## src/rtl/pmem_fetch_unit_if.sv

```systemverilog
// Fetch-unit bus bundle: PC request channel, program-ROM port and
// decoder response channel. The slave modport is the fetch unit.
interface pmem_fetch_unit_if;
    logic        req_valid_i;
    logic [23:0] req_addr_i;
    logic        req_ready_o;
    logic        flush_i;
    logic        mem_rd_o;
    logic [22:0] mem_addr_o;
    logic [23:0] mem_rdata_i;
    logic        rsp_valid_o;
    logic [23:0] rsp_instr_o;
    logic [23:0] rsp_addr_o;
    logic        rsp_ready_i;
    logic        addr_err_o;

    modport slave (
        input  req_valid_i, req_addr_i, flush_i, mem_rdata_i, rsp_ready_i,
        output req_ready_o, mem_rd_o, mem_addr_o, rsp_valid_o, rsp_instr_o,
               rsp_addr_o, addr_err_o
    );

    modport master (
        output req_valid_i, req_addr_i, flush_i, mem_rdata_i, rsp_ready_i,
        input  req_ready_o, mem_rd_o, mem_addr_o, rsp_valid_o, rsp_instr_o,
               rsp_addr_o, addr_err_o
    );
endinterface

```

## src/rtl/pmem_fetch_unit.sv

```systemverilog
// Program-memory fetch unit: accepts PC fetch requests, issues single-cycle
// ROM reads and queues returned instructions in a DEPTH-entry FIFO.
// The returning ROM word is bypassed straight to the response port when the
// FIFO is empty, so a response is visible the cycle after acceptance.
// Optional feature macro: PFU_ADDR_CHECK_EN (reject odd PC addresses with a
// one-cycle addr_err_o pulse instead of fetching).
module pmem_fetch_unit #(
    parameter int          DEPTH      = 2,
    parameter logic [23:0] RESET_ADDR = 24'h000000
) (
    input  logic              clk_i,
    input  logic              rst_ni,
    pmem_fetch_unit_if.slave  bus
);
    localparam int PW = $clog2(DEPTH);
    localparam int CW = $clog2(DEPTH + 1);

    typedef enum logic [1:0] {IDLE, FETCH, FULL} state_t;

    state_t          r_state;
    logic [CW-1:0]   r_occ;
    logic [PW-1:0]   r_wptr;
    logic [PW-1:0]   r_rptr;
    logic            r_inflight;
    logic [23:0]     r_if_addr;
    logic [23:0]     r_instr [DEPTH];
    logic [23:0]     r_addr  [DEPTH];

    logic            w_accept;
    logic            w_fetch;
    logic            w_bypass;
    logic            w_push;
    logic            w_pop;
    logic            w_store;
    logic [CW-1:0]   w_occ_nx;
    logic [CW-1:0]   w_tot_nx;
    state_t          w_state_nx;

    function automatic logic [PW-1:0] ptr_inc(input logic [PW-1:0] p);
        return (p == PW'(DEPTH - 1)) ? '0 : p + 1'b1;
    endfunction

    // Request side: FULL means occupancy plus in-flight has reached DEPTH.
    assign bus.req_ready_o = (r_state != FULL) & ~bus.flush_i;
    assign w_accept        = bus.req_valid_i & bus.req_ready_o;

`ifdef PFU_ADDR_CHECK_EN
    logic r_addr_err;
    // Odd addresses still retire through the handshake but never reach the ROM.
    assign w_fetch        = w_accept & ~bus.req_addr_i[0];
    assign bus.addr_err_o = r_addr_err;
`else
    assign w_fetch        = w_accept;
    assign bus.addr_err_o = 1'b0;
`endif

    assign bus.mem_rd_o   = w_fetch & rst_ni;
    assign bus.mem_addr_o = bus.req_addr_i[23:1];

    // Head of queue: ROM data bypasses an empty FIFO.
    assign w_bypass        = (r_occ == '0);
    assign bus.rsp_valid_o = (r_state != IDLE);
    assign bus.rsp_instr_o = (w_bypass & r_inflight) ? bus.mem_rdata_i : r_instr[r_rptr];
    assign bus.rsp_addr_o  = (w_bypass & r_inflight) ? r_if_addr : r_addr[r_rptr];

    // Event decode and next-state derivation from accept/push/pop counts.
    always_comb begin
        w_push     = r_inflight;
        w_pop      = bus.rsp_valid_o & bus.rsp_ready_i;
        w_store    = w_push & ~(w_bypass & w_pop);
        w_occ_nx   = r_occ + CW'(w_push) - CW'(w_pop);
        w_tot_nx   = w_occ_nx + CW'(w_fetch);
        w_state_nx = FETCH;
        if (w_tot_nx == '0)
            w_state_nx = IDLE;
        else if (w_tot_nx == CW'(DEPTH))
            w_state_nx = FULL;
    end

    // FSM, FIFO storage and pointers; flush discards everything in one edge.
    always_ff @(posedge clk_i) begin
        if (!rst_ni) begin
            r_state    <= IDLE;
            r_occ      <= '0;
            r_wptr     <= '0;
            r_rptr     <= '0;
            r_inflight <= 1'b0;
            r_if_addr  <= RESET_ADDR;
            for (int i = 0; i < DEPTH; i++) begin
                r_instr[i] <= '0;
                r_addr[i]  <= RESET_ADDR;
            end
`ifdef PFU_ADDR_CHECK_EN
            r_addr_err <= 1'b0;
`endif
        end else if (bus.flush_i) begin
            r_state    <= IDLE;
            r_occ      <= '0;
            r_wptr     <= '0;
            r_rptr     <= '0;
            r_inflight <= 1'b0;
`ifdef PFU_ADDR_CHECK_EN
            r_addr_err <= 1'b0;
`endif
        end else begin
            r_state    <= w_state_nx;
            r_occ      <= w_occ_nx;
            r_inflight <= w_fetch;
            if (w_fetch)
                r_if_addr <= bus.req_addr_i;
            if (w_store) begin
                r_instr[r_wptr] <= bus.mem_rdata_i;
                r_addr[r_wptr]  <= r_if_addr;
                r_wptr          <= ptr_inc(r_wptr);
            end
            if (w_pop && !w_bypass)
                r_rptr <= ptr_inc(r_rptr);
`ifdef PFU_ADDR_CHECK_EN
            r_addr_err <= w_accept & bus.req_addr_i[0];
`endif
        end
    end
endmodule

```

## src/flat_wrapper.sv

```systemverilog
// flat-port wrapper written by rule: the top's interface ports become plain ports
module pmem_fetch_unit_flat 
#(
    parameter int          DEPTH      = 2,
    parameter logic [23:0] RESET_ADDR = 24'h000000
)
  (clk_i, rst_ni, bus_req_valid_i, bus_req_addr_i, bus_flush_i, bus_mem_rdata_i, bus_rsp_ready_i, bus_req_ready_o, bus_mem_rd_o, bus_mem_addr_o, bus_rsp_valid_o, bus_rsp_instr_o, bus_rsp_addr_o, bus_addr_err_o);
  pmem_fetch_unit_if bus_i ();
  input  logic clk_i;
  input  logic rst_ni;
  input wire logic [$bits(bus_i.req_valid_i)-1:0] bus_req_valid_i;
  input wire logic [$bits(bus_i.req_addr_i)-1:0] bus_req_addr_i;
  input wire logic [$bits(bus_i.flush_i)-1:0] bus_flush_i;
  input wire logic [$bits(bus_i.mem_rdata_i)-1:0] bus_mem_rdata_i;
  input wire logic [$bits(bus_i.rsp_ready_i)-1:0] bus_rsp_ready_i;
  output wire logic [$bits(bus_i.req_ready_o)-1:0] bus_req_ready_o;
  output wire logic [$bits(bus_i.mem_rd_o)-1:0] bus_mem_rd_o;
  output wire logic [$bits(bus_i.mem_addr_o)-1:0] bus_mem_addr_o;
  output wire logic [$bits(bus_i.rsp_valid_o)-1:0] bus_rsp_valid_o;
  output wire logic [$bits(bus_i.rsp_instr_o)-1:0] bus_rsp_instr_o;
  output wire logic [$bits(bus_i.rsp_addr_o)-1:0] bus_rsp_addr_o;
  output wire logic [$bits(bus_i.addr_err_o)-1:0] bus_addr_err_o;
  assign bus_i.req_valid_i = bus_req_valid_i;
  assign bus_i.req_addr_i = bus_req_addr_i;
  assign bus_i.flush_i = bus_flush_i;
  assign bus_i.mem_rdata_i = bus_mem_rdata_i;
  assign bus_i.rsp_ready_i = bus_rsp_ready_i;
  assign bus_req_ready_o = bus_i.req_ready_o;
  assign bus_mem_rd_o = bus_i.mem_rd_o;
  assign bus_mem_addr_o = bus_i.mem_addr_o;
  assign bus_rsp_valid_o = bus_i.rsp_valid_o;
  assign bus_rsp_instr_o = bus_i.rsp_instr_o;
  assign bus_rsp_addr_o = bus_i.rsp_addr_o;
  assign bus_addr_err_o = bus_i.addr_err_o;
  pmem_fetch_unit #(.DEPTH(DEPTH), .RESET_ADDR(RESET_ADDR)) u_core (.clk_i(clk_i), .rst_ni(rst_ni), .bus(bus_i));
endmodule
```

## config.mk

```make
export PLATFORM = asap7
export DESIGN_NAME = pmem_fetch_unit_flat
export DESIGN_NICKNAME = d
export VERILOG_FILES = /design/src/rtl/pmem_fetch_unit_if.sv /design/src/rtl/pmem_fetch_unit.sv /design/src/flat_wrapper.sv
export SDC_FILE = /design/constraint.sdc
export NUM_CORES = 1
export LEC_CHECK = 0
export BUFFER_PORTS_ARGS = -buffer_cell BUFx2_ASAP7_75t_R
export CAP_MARGIN = 15
export CELL_PAD_IN_SITES_DETAIL_PLACEMENT = 0
export CELL_PAD_IN_SITES_GLOBAL_PLACEMENT = 2
export CORE_MARGIN = 1
export CORE_UTILIZATION = 35
export CORNER = TC
export DETAILED_ROUTE_END_ITERATION = 6
export PLACE_DENSITY_LB_ADDON = 0.1
export SLEW_MARGIN = 15
export SYNTH_ARGS = -nofsm -noshare
export SYNTH_HDL_FRONTEND = slang
export SYNTH_SLANG_ARGS = --single-unit
```

## constraint.sdc

```tcl
# times in ps, capacitances in fF
create_clock -name clk_i -period 320 [get_ports clk_i]
set_input_delay 48 -clock clk_i [delete_from_list [all_inputs] [get_ports clk_i]]
set_output_delay 48 -clock clk_i [all_outputs]
set_load 1 [all_outputs]
```

==> impl_metrics.env, run 1 <==
export IMPL_outcome="finished with violations"
export IMPL_violations="negative setup slack"
export IMPL_clkSinkCount=128
export IMPL_syn_area_um2=95.6
export IMPL_holdCritStartpoint="bus_mem_rdata_i[14]"
export IMPL_ff2ff_path_depth=7
export IMPL_period_needed_ps=344
export IMPL_io_buffer_count=126
export IMPL_cts_buffer_depth=2
export IMPL_r2r_slack_ps=49
export IMPL_dieArea_um2=343
export IMPL_worstHoldPathCells=3
export IMPL_wl_per_cell_um=2.51
export IMPL_worstPathArrival_ps=296
export IMPL_cts_root_buf="BUFx4"
export IMPL_drtPass1Iterations=3
export IMPL_timing_rr_end="u_core.r_addr[0][4]"
export IMPL_utilization_pct=42.3
export IMPL_first_iter_violations=237
export IMPL_syn_to_final_growth_pct=18.1
export IMPL_n_antenna_cell=0
export IMPL_cts_buffers=17
export IMPL_grt_overflow=0
export IMPL_htreeDepth=4
export IMPL_path_class="flop to output port"
export IMPL_drv_slew=0
export IMPL_drtAntennaViolNets=0
export IMPL_worst_slack_ps=-23.8
export IMPL_drt_wl_total_um=2570
export IMPL_cts_tree="done"
export IMPL_worstPathMaxFanout=17
export IMPL_rows=60
export IMPL_die_h_um=18.5
export IMPL_yosysUniqueCellTypes=34
export IMPL_worstMarginPinSlew_ps=209
export IMPL_rsz0062_at_grt="true"
export IMPL_power_mw=1.11
export IMPL_path_clk_slew_ps=16
export IMPL_postSynthAreaPerCell_um2=0.122
export IMPL_endpoint_kind="output port"
export IMPL_crit_required_ps=272
export IMPL_syn_inst=782
export IMPL_nFillCells=1396
export IMPL_io_pins=128
export IMPL_clk_latency_ps=84
export IMPL_hold_viol=0
export IMPL_min_path_type="input pin to flop"
export IMPL_setup_tns_final_ps=-1012
export IMPL_drc=0
export IMPL_vias=7635
export IMPL_gp_congestion=0.528
export IMPL_nets=941
export IMPL_synth_seq_cells=128
export IMPL_drv_cap=0
export IMPL_setup_worst_path_start_class="flop"
export IMPL_hold_worst_slack_ps=4.85
export IMPL_fmax_ghz=2.91
export IMPL_power_density_mw_per_mm2=9800
export IMPL_regToRegStartpoint="u_core.r_occ[1]"
export IMPL_grt_pass1_vias=7159
export IMPL_relSlewSlack_pct=34.8
export IMPL_drive_gt1_share_pct=46.4
export IMPL_p_leak_nw=125
export IMPL_ir_drop_mv=5.36
export IMPL_grt_max_degree=78
export IMPL_hold_end="u_core.r_instr[1][14]"
export IMPL_viasPerCell=7.48
export IMPL_grt_pass1_wl_um=3740
export IMPL_fin_crit_sh_pct=107
export IMPL_dpl_hpwl_um=1430
export IMPL_setup_viol=48
export IMPL_synth_nets=835
export IMPL_design_core_area_um2=267
export IMPL_ys_seq_area_share_pct=39.0
export IMPL_initial_core_util_pct=35.8
export IMPL_yosys_warnings=1
export IMPL_fin_worst_skew_ps=5.55
export IMPL_grt_usage_pct=8.60
export IMPL_chipWidth_um=18.5
==> cells in the mapped netlist <==
master	number	area share [%]
AND2x2	9	0.82
AND2x4	1	0.15
AND3x1	54	4.9
AND4x1	1	0.11
AND5x1	1	0.12
AO211x2	1	0.24
AO21x1	114	10
AO21x2	30	3.2
AO221x1	1	0.15
AO31x2	1	0.24
AOI21x1	1	0.12
BUFx12f	2	0.55
BUFx2	77	5.9
BUFx3	10	0.91
BUFx4f	2	0.24
BUFx6f	3	0.46
DFFHQNx1	128	39
INVx1	78	3.6
INVx2	3	0.18
INVx5	1	0.11
NAND2x1	52	4.8
NAND2x2	1	0.15
NOR2x1	50	4.6
NOR3x1	2	0.34
OA211x2	122	15
OA21x2	4	0.43
OA31x2	1	0.23
OAI21x1	2	0.24
OR2x2	24	2.2
OR3x2	1	0.11
OR4x1	1	0.11
TIELOx1	1	0.046
XNOR2x2	2	0.34
XOR2x2	1	0.17
==> worst max path at each step <==
stage / startpoint / endpoint / slack, ps
final: flop / bus_rsp_instr_o[3] / -24
after global routing: flop / bus_rsp_instr_o[3] / -35
after CTS: u_core.r_occ[1] / bus_rsp_addr_o[16] / -26
after detailed placement: u_core.r_occ[1] / bus_rsp_addr_o[3] / 32
after global placement: u_core.r_occ[1] / bus_rsp_addr_o[3] / 36
after floorplan: u_core.r_occ[1] / bus_rsp_instr_o[3] / 51
==> stage by stage <==
stage	area [um^2]	instances	setup slack, ps
finish	113	1021	-23.8
global route	113	1021	-35.2
CTS	111	1012	-26.3
detailed placement	103	955	31.8
global placement	103	955	35.5
floorplan	95.6	782	51.2
==> registers in the layout, indices dropped and copies added, names as in the netlist, named ones only <==
register / cells
u_core.r_addr: 48
u_core.r_instr: 48
u_core.r_if_addr: 24
u_core.r_occ: 2
u_core.r_state: 2
u_core.r_inflight: 1
u_core.r_rptr: 1
u_core.r_wptr: 1
==> cells in the final DEF, fill, tap and decap left out, types with 2 or more instances in the layout <==
cell      instances
NOR2x1           50
INVx1            77
AND3x1           54
BUFx3            60
INVx2             4
OA21x2            4
BUFx2           104
OR2x2            24
XNOR2x2           2
DFFHQNx1        127
OA211x2         122
AND2x2            8
OAI21x1           2
NOR3x1            2
NAND2x1          51
BUFx10           19
AND2x4            2
BUFx6f           12
INVx6             3
INVx3             2
INVx5             7
AO21x1          114
NAND2x2           2
BUFx12f           4
AO21x2           30
==> critical path: stages, from the launching register on <==
cell and delay (ps):
DFFHQNx3 65, BUFx6f 25, BUFx12f 23, NAND2x1 13, OA211x2 39, AO21x1 24
BUFx3 19
==> metal layers <==
layer | routed length, um | vias up | global-route usage [%] | share of wire (%)
M3 | 1190 | 429 | 16.6 | 47
M5 | 81 | 0 | 2.29 | 3.2
M2 | 1080 | 4265 | 20.5 | 42
M4 | 210 | 82 | 2.71 | 8.2
M1 | - | 2859 | - | -
M7 | 0 | - | 0 | 0
M6 | 0 | 0 | 0 | 0
==> what timing repair did <==
| item | in CTS | in global routing |
|---|---|---|
| hold endpoints to repair | 42 | 0 |
| setup endpoints to repair | 48 | 49 |
| cloned | 1 | 4 |
| setup buffers | 0 | 5 |
| hold buffers | 24 | 0 |
| resized for setup | 59 | 13 |
==> kinds of logic after synthesis <==
logic type	Yosys count	share of synthesized area [%]
AO/OA/AOI/OAI	277	30.2
XOR/XNOR	3	0.503
buffers and inverters	176	11.9
flip-flops	128	39.0
other	1	0.0457
AND/OR/NAND/NOR	197	18.4
==> layout make-up <==
type | instances | area, um^2 | area share [%]
Multi-Input combinational cell | 477 | 47.0 | 41.6
Sequential cell | 128 | 37.4 | 33.1
Timing Repair Buffer | 181 | 16.1 | 14.2
Clock buffer | 20 | 3.85 | 3.41
Inverter | 82 | 3.70 | 3.28
Tap cell | 120 | 3.50 | 3.10
Clock inverter | 12 | 1.43 | 1.26
Tie cell | 1 | 0.0437 | 0.0387
==> where the power goes <==
group | internal [mW] | switching, mW
Combinational | 0.0559 | 0.0637
Clock | 0.270 | 0.225
Sequential | 0.488 | 0.00459
Total | 0.814 | 0.294
Power figures use the tool's default switching activity.
==> run 2: changes to the inputs <==
- ABC_AREA: default -> 1
- GPL_TIMING_DRIVEN: default -> 0
==> impl_metrics.env, run 2 <==
export IMPL_period_needed_ps=355
export IMPL_gr_usage_m2_pct=18.7
export IMPL_ys_flop_type="DFFHQNx1"
export IMPL_dieArea_um2=317
export IMPL_drc=0
export IMPL_async_reset_ff_share_pct=0
export IMPL_synthTopCellsByArea="DFFHQNx1, OAI22x1, OA21x2, NAND2x1, AND2x2"
export IMPL_hold_viol=0
export IMPL_outcome="finished with violations"
export IMPL_cp_slowest_stage_delay_ps=52
export IMPL_synth_common_cells="DFFHQNx1, OA21x2, OAI22x1"
export IMPL_critical_path_depth=9
export IMPL_relSlewSlack_pct=77.3
export IMPL_grt_pass1_vias=6408
export IMPL_syn_inst=645
export IMPL_grtUsagem4_pct=2.77
export IMPL_min_path_type="input pin to flop"
export IMPL_htreeDepth=4
export IMPL_drv_slew=0
export IMPL_worstHoldPathCells=4
export IMPL_path_class="flop to output port"
export IMPL_yosys_warnings=1
export IMPL_vias=6434
export IMPL_worstPathArrival_ps=307
export IMPL_dpl_hpwl_um=1460
export IMPL_n_antenna_cell=0
export IMPL_nFillCells=1261
export IMPL_postSynthAreaPerCell_um2=0.136
export IMPL_reg_top3="u_core.r_addr: 48 flops, u_core.r_instr: 48 flops, u_core.r_if_addr: 24 flops"
export IMPL_fin_area_um2=114
export IMPL_synth_seq_cells=128
export IMPL_grt_pass1_wl_um=3240
export IMPL_ff_latch_area_um2=37.3
export IMPL_synth_nets=698
export IMPL_setup_viol=48
export IMPL_drive_gt1_share_pct=52.7
export IMPL_endpoint_kind="output port"
export IMPL_io_buffer_count=126
export IMPL_fin_worst_skew_ps=5.36
export IMPL_finalNonFillerCells=983
export IMPL_yosysUniqueCellTypes=22
export IMPL_gp_congestion=0.533
export IMPL_ir_drop_mv=4.29
export IMPL_syn_area_um2=87.6
export IMPL_drtAntennaViolNets=0
export IMPL_place_ws_ps=-21.8
export IMPL_postPlaceCellArea_um2=100
export IMPL_violations="negative setup slack"
export IMPL_io_pins=128
export IMPL_synth_top_cell_by_area="DFFHQNx1"
export IMPL_rows=58
export IMPL_utilization_pct=46.1
export IMPL_worstMarginPinSlew_ps=72.5
export IMPL_wl_per_cell_um=2.11
export IMPL_worst_path_buf_inv=5
export IMPL_p_leak_nw=116
export IMPL_ys_seq_area_share_pct=42.6
export IMPL_cts_root_buf="BUFx4"
export IMPL_chipWidth_um=17.8
export IMPL_worst_slack_ps=-34.5
export IMPL_fin_crit_sh_pct=111
export IMPL_grt_max_degree=17
export IMPL_dp_cells=887
export IMPL_grtUsagem3_pct=15.5
export IMPL_cts_tree="done"
export IMPL_first_iter_violations=90
export IMPL_power_density_mw_per_mm2=11100
export IMPL_hold_worst_slack_ps=5.62
export IMPL_nets=907
export IMPL_grt_overflow=0
export IMPL_ff2ff_path_depth=8
export IMPL_drv_cap=0
export IMPL_initial_core_util_pct=35.5
export IMPL_fmax_ghz=2.82
export IMPL_viasPerCell=6.55
export IMPL_synth_most_common_cell="DFFHQNx1"
export IMPL_crit_required_ps=272
export IMPL_cts_buffer_depth=2
export IMPL_drtPass1Iterations=2
export IMPL_die_h_um=17.8
export IMPL_path_clk_slew_ps=15
export IMPL_slowest_stage="DFFHQNx1"
export IMPL_critPathMostFrequentCell="NAND2x2"
export IMPL_setup_worst_path_start_class="flop"
export IMPL_crit_family="buffers and inverters"
export IMPL_clk_latency_ps=83
export IMPL_setup_tns_final_ps=-1493
export IMPL_rsz0062_at_grt="true"
export IMPL_power_mw=1.26
export IMPL_worstPathMaxFanout=6
export IMPL_synthDominantCellAreaShare_pct=42.6
export IMPL_final_cell_mix="BUFx2, DFFHQNx1, OA21x2, OAI22x1, INVx1"
export IMPL_design_core_area_um2=247
export IMPL_drt_wl_total_um=2070
export IMPL_syn_to_final_growth_pct=29.9
export IMPL_cts_buffers=17
export IMPL_clkSinkCount=128
export IMPL_grt_usage_pct=7.99
export IMPL_grt_busiest_layer="M2"
export IMPL_timing_critical_path_cells="BUFx6f > NAND2x2 > INVx2 > NAND2x2 > BUFx6f > BUFx12f > NAND2x2 > OA21x2 > BUFx3"
export IMPL_layout_commonest_cell="BUFx2"
export IMPL_multi_input_area_um2=41.8
==> run 2: cell count changes after synthesis, sizes merged, moves of 24 or more <==
cell | previous run | this run
OA21 | 4 | 97
OA211 | 122 | 0
AO21 | 144 | 50
AND3 | 54 | 4
NOR2 | 50 | 9
OAI22 | 0 | 96
OR2 | 24 | 0
AND2 | 10 | 51
==> run 2: cell families after synthesis <==
| logic type | share of synthesized area (%) |
|---|---|
| compound gates | 33.4 |
| buf+inv | 10.1 |
| simple gates | 13.9 |
| flops | 42.6 |
| other cells | 0.0500 |
==> run 2: power breakdown <==
| part | total, mW | internal (mW) | switching, mW |
|---|---|---|---|
| clock network | 0.602 | 0.407 | 0.195 |
| logic | 0.162 | 0.0865 | 0.0750 |
| registers | 0.501 | 0.490 | 0.0104 |
| total | 1.26 | 0.984 | 0.281 |
==> run 2: metal layers <==
layer / vias to the layer above / routed length, um
M3: 260 / 968
M1: 2586 / -
M7: - / 0
M6: 0 / 0
M5: 0 / 56
M4: 70 / 130
M2: 3518 / 917
==> run 2: final timing paths <==
path / start / endpoint / slack, ps
setup / recovery: u_core.r_occ[0] / bus_rsp_instr_o[14] / -35
hold / removal: bus_flush_i / u_core.r_inflight / 6
setup reg to reg: u_core.r_state[0] / u_core.r_addr[0][10] / 30
hold reg to reg: u_core.r_addr[0][17] / u_core.r_addr[0][17] / 50
==> run 2: final cells by class <==
type	instances	area share (%)
flip-flops and latches	128	32.8
plain buffers	72	6.43
clock buffers	30	5.49
multi-input cells	382	36.7
inverters	62	2.43
repair buffers	190	12.9
tie cells	1	0.0384
clock inverters	2	0.154
well taps	116	2.97
==> run 2: timing repair <==
action | 4_1_cts | 5_1_grt
pin swaps | 2 | 6
gates cloned | 0 | 1
gates resized for setup | 56 | 27
setup buffers | 6 | 3
endpoints found under the setup margin | 48 | 48
hold buffers | 50 | 4
hold endpoints to repair | 73 | 4
==> run 2: worst min-delay path, cell delays in order <==
cell	delay, ps
BUFx2	15
AO21x1	16
INVx2	8
AND3x1	15
==> run 3: changes to the inputs <==
- clock period: 320 -> 430 ps (I/O delays scaled with it)
==> impl_metrics.env, run 3 (same netlist as run 2, synthesis figures left out) <==
export IMPL_chipWidth_um=17.8
export IMPL_viasPerCell=6.67
export IMPL_worstMarginPinSlew_ps=72.5
export IMPL_crit_family="buffers and inverters"
export IMPL_dpl_hpwl_um=1460
export IMPL_gp_congestion=0.533
export IMPL_post_cts_setup_buffer_count=0
export IMPL_final_cell_mix="BUFx2, DFFHQNx1, OA21x2, OAI22x1, INVx1"
export IMPL_drive_gt1_share_pct=48.5
export IMPL_rsz0062_at_grt="false"
export IMPL_htreeDepth=4
export IMPL_ir_drop_mv=3.21
export IMPL_setup_worst_path_start_class="flop"
export IMPL_slowest_stage="DFFHQNx1"
export IMPL_power_mw=0.927
export IMPL_drt_wl_total_um=2020
export IMPL_initial_core_util_pct=35.5
export IMPL_wl_per_cell_um=2.18
export IMPL_crit_path_start="u_core.r_inflight"
export IMPL_die_h_um=17.8
export IMPL_n_antenna_cell=0
export IMPL_setup_viol=0
export IMPL_cp_slowest_stage_delay_ps=69
export IMPL_cts_tree="done"
export IMPL_grt_pass1_vias=6155
export IMPL_crit_required_ps=366
export IMPL_regToRegStartpoint="u_core.r_state[0]"
export IMPL_drv_cap=0
export IMPL_worst_path_buf_inv=3
export IMPL_grt_pass1_wl_um=3170
export IMPL_worstPathMaxFanout=10
export IMPL_clk_latency_ps=83
export IMPL_fin_worst_skew_ps=5.48
export IMPL_worstHoldPathCells=2
export IMPL_holdCritStartpoint="bus_req_addr_i[11]"
export IMPL_hold_worst_slack_ps=5.68
export IMPL_fin_crit_sh_pct=95.1
export IMPL_fmax_ghz=2.45
export IMPL_vias=6181
export IMPL_path_class="flop to output port"
export IMPL_io_pins=128
export IMPL_timing_critical_path_cells="INVx1 > NAND2x2 > BUFx2 > NAND2x1 > OA21x2 > BUFx2"
export IMPL_clkSinkCount=128
export IMPL_power_density_mw_per_mm2=8640
export IMPL_drv_slew=0
export IMPL_grt_max_degree=17
export IMPL_layout_commonest_cell="BUFx2"
export IMPL_grt_overflow=0
export IMPL_dieArea_um2=317
export IMPL_outcome="finished clean"
export IMPL_p_leak_nw=104
export IMPL_cts_root_buf="BUFx4"
export IMPL_period_needed_ps=409
export IMPL_worstPathArrival_ps=344
export IMPL_critical_path_depth=6
export IMPL_critPathMostFrequentCell="BUFx2"
export IMPL_ff2ff_path_depth=8
export IMPL_grt_usage_pct=7.83
export IMPL_cts_buffers=17
export IMPL_endpoint_kind="output port"
export IMPL_hold_viol=0
export IMPL_rows=58
export IMPL_min_path_type="input pin to flop"
export IMPL_drtAntennaViolNets=0
export IMPL_first_iter_violations=88
export IMPL_drtPass1Iterations=5
export IMPL_cts_buffer_depth=2
export IMPL_design_core_area_um2=247
export IMPL_nets=851
export IMPL_syn_to_final_growth_pct=22.6
export IMPL_drc=0
export IMPL_io_buffer_count=126
export IMPL_path_clk_slew_ps=15
export IMPL_relSlewSlack_pct=77.3
export IMPL_reg_top3="u_core.r_addr: 48 flops, u_core.r_instr: 48 flops, u_core.r_if_addr: 24 flops"
export IMPL_setup_tns_final_ps=0
[run 3: cell count changes in the layout (fill, tap and decap cells not counted), sizes merged]
cell  previous run  this run
BUF            292       236
[run 3: timing repair]
action	4_1_cts	5_1_grt
resized for setup	6	2
hold endpoints to repair	1	7
hold buffers	1	7
pin swaps	0	1
endpoints found under the setup margin	40	40
[run 3: final timing paths]
path,end,slack (ps)
hold / removal,u_core.r_if_addr[11],6
hold reg to reg,u_core.r_addr[0][17],50
setup / recovery,bus_rsp_addr_o[2],21
setup reg to reg,u_core.r_addr[0][10],140
[run 3: worst reg2reg max path: stages (launching register included)]
cell and delay (ps):
DFFHQNx1 69, NAND2x2 33, NAND2x2 19, OA21x2 36
NAND2x2 22, NAND2x1 19, BUFx6f 30, BUFx12f 27
OAI22x1 18
[run 3: report_power, final]
group / total [mW] / switching [mW] / internal (mW)
combinational: 0.106 / 0.0526 / 0.0538
clock: 0.448 / 0.145 / 0.303
sequential: 0.373 / 0.00782 / 0.365
total: 0.927 / 0.206 / 0.721
[run 3: area by class of cell]
| class | instances | area (um^2) |
|---|---|---|
| Timing Repair Buffer | 134 | 9.77 |
| Multi-Input combinational cell | 382 | 41.4 |
| Buffer | 72 | 6.24 |
| Clock inverter | 2 | 0.175 |
| Tap cell | 116 | 3.38 |
| Tie cell | 1 | 0.0437 |
| Fill cell | 1266 | 140 |
| Inverter | 62 | 2.74 |
| Sequential cell | 128 | 37.3 |
| Clock buffer | 30 | 6.24 |
[run 3: per-layer routing]
| metal | routed length [um] | up-vias | GRT usage, % |
|---|---|---|---|
| M3 | 933 | 256 | 14.9 |
| M7 | 0 | - | 0 |
| M5 | 58 | 0 | 2.24 |
| M2 | 886 | 3380 | 18.4 |
| M1 | - | 2474 | - |
| M6 | 0 | 0 | 0 |
| M4 | 140 | 71 | 2.82 |
[run 3: stage by stage]
step                      setup WS (ps)  area (um^2)  cells  util, %
after detailed placement           71.7          100    887     40.5
after CTS                          4.86          107    920     43.2
after global placement             72.0          100    887     40.5
final                              21.1          107    927     43.5
after floorplan                     130         87.6    645        -
after global routing              0.516          107    927     43.5
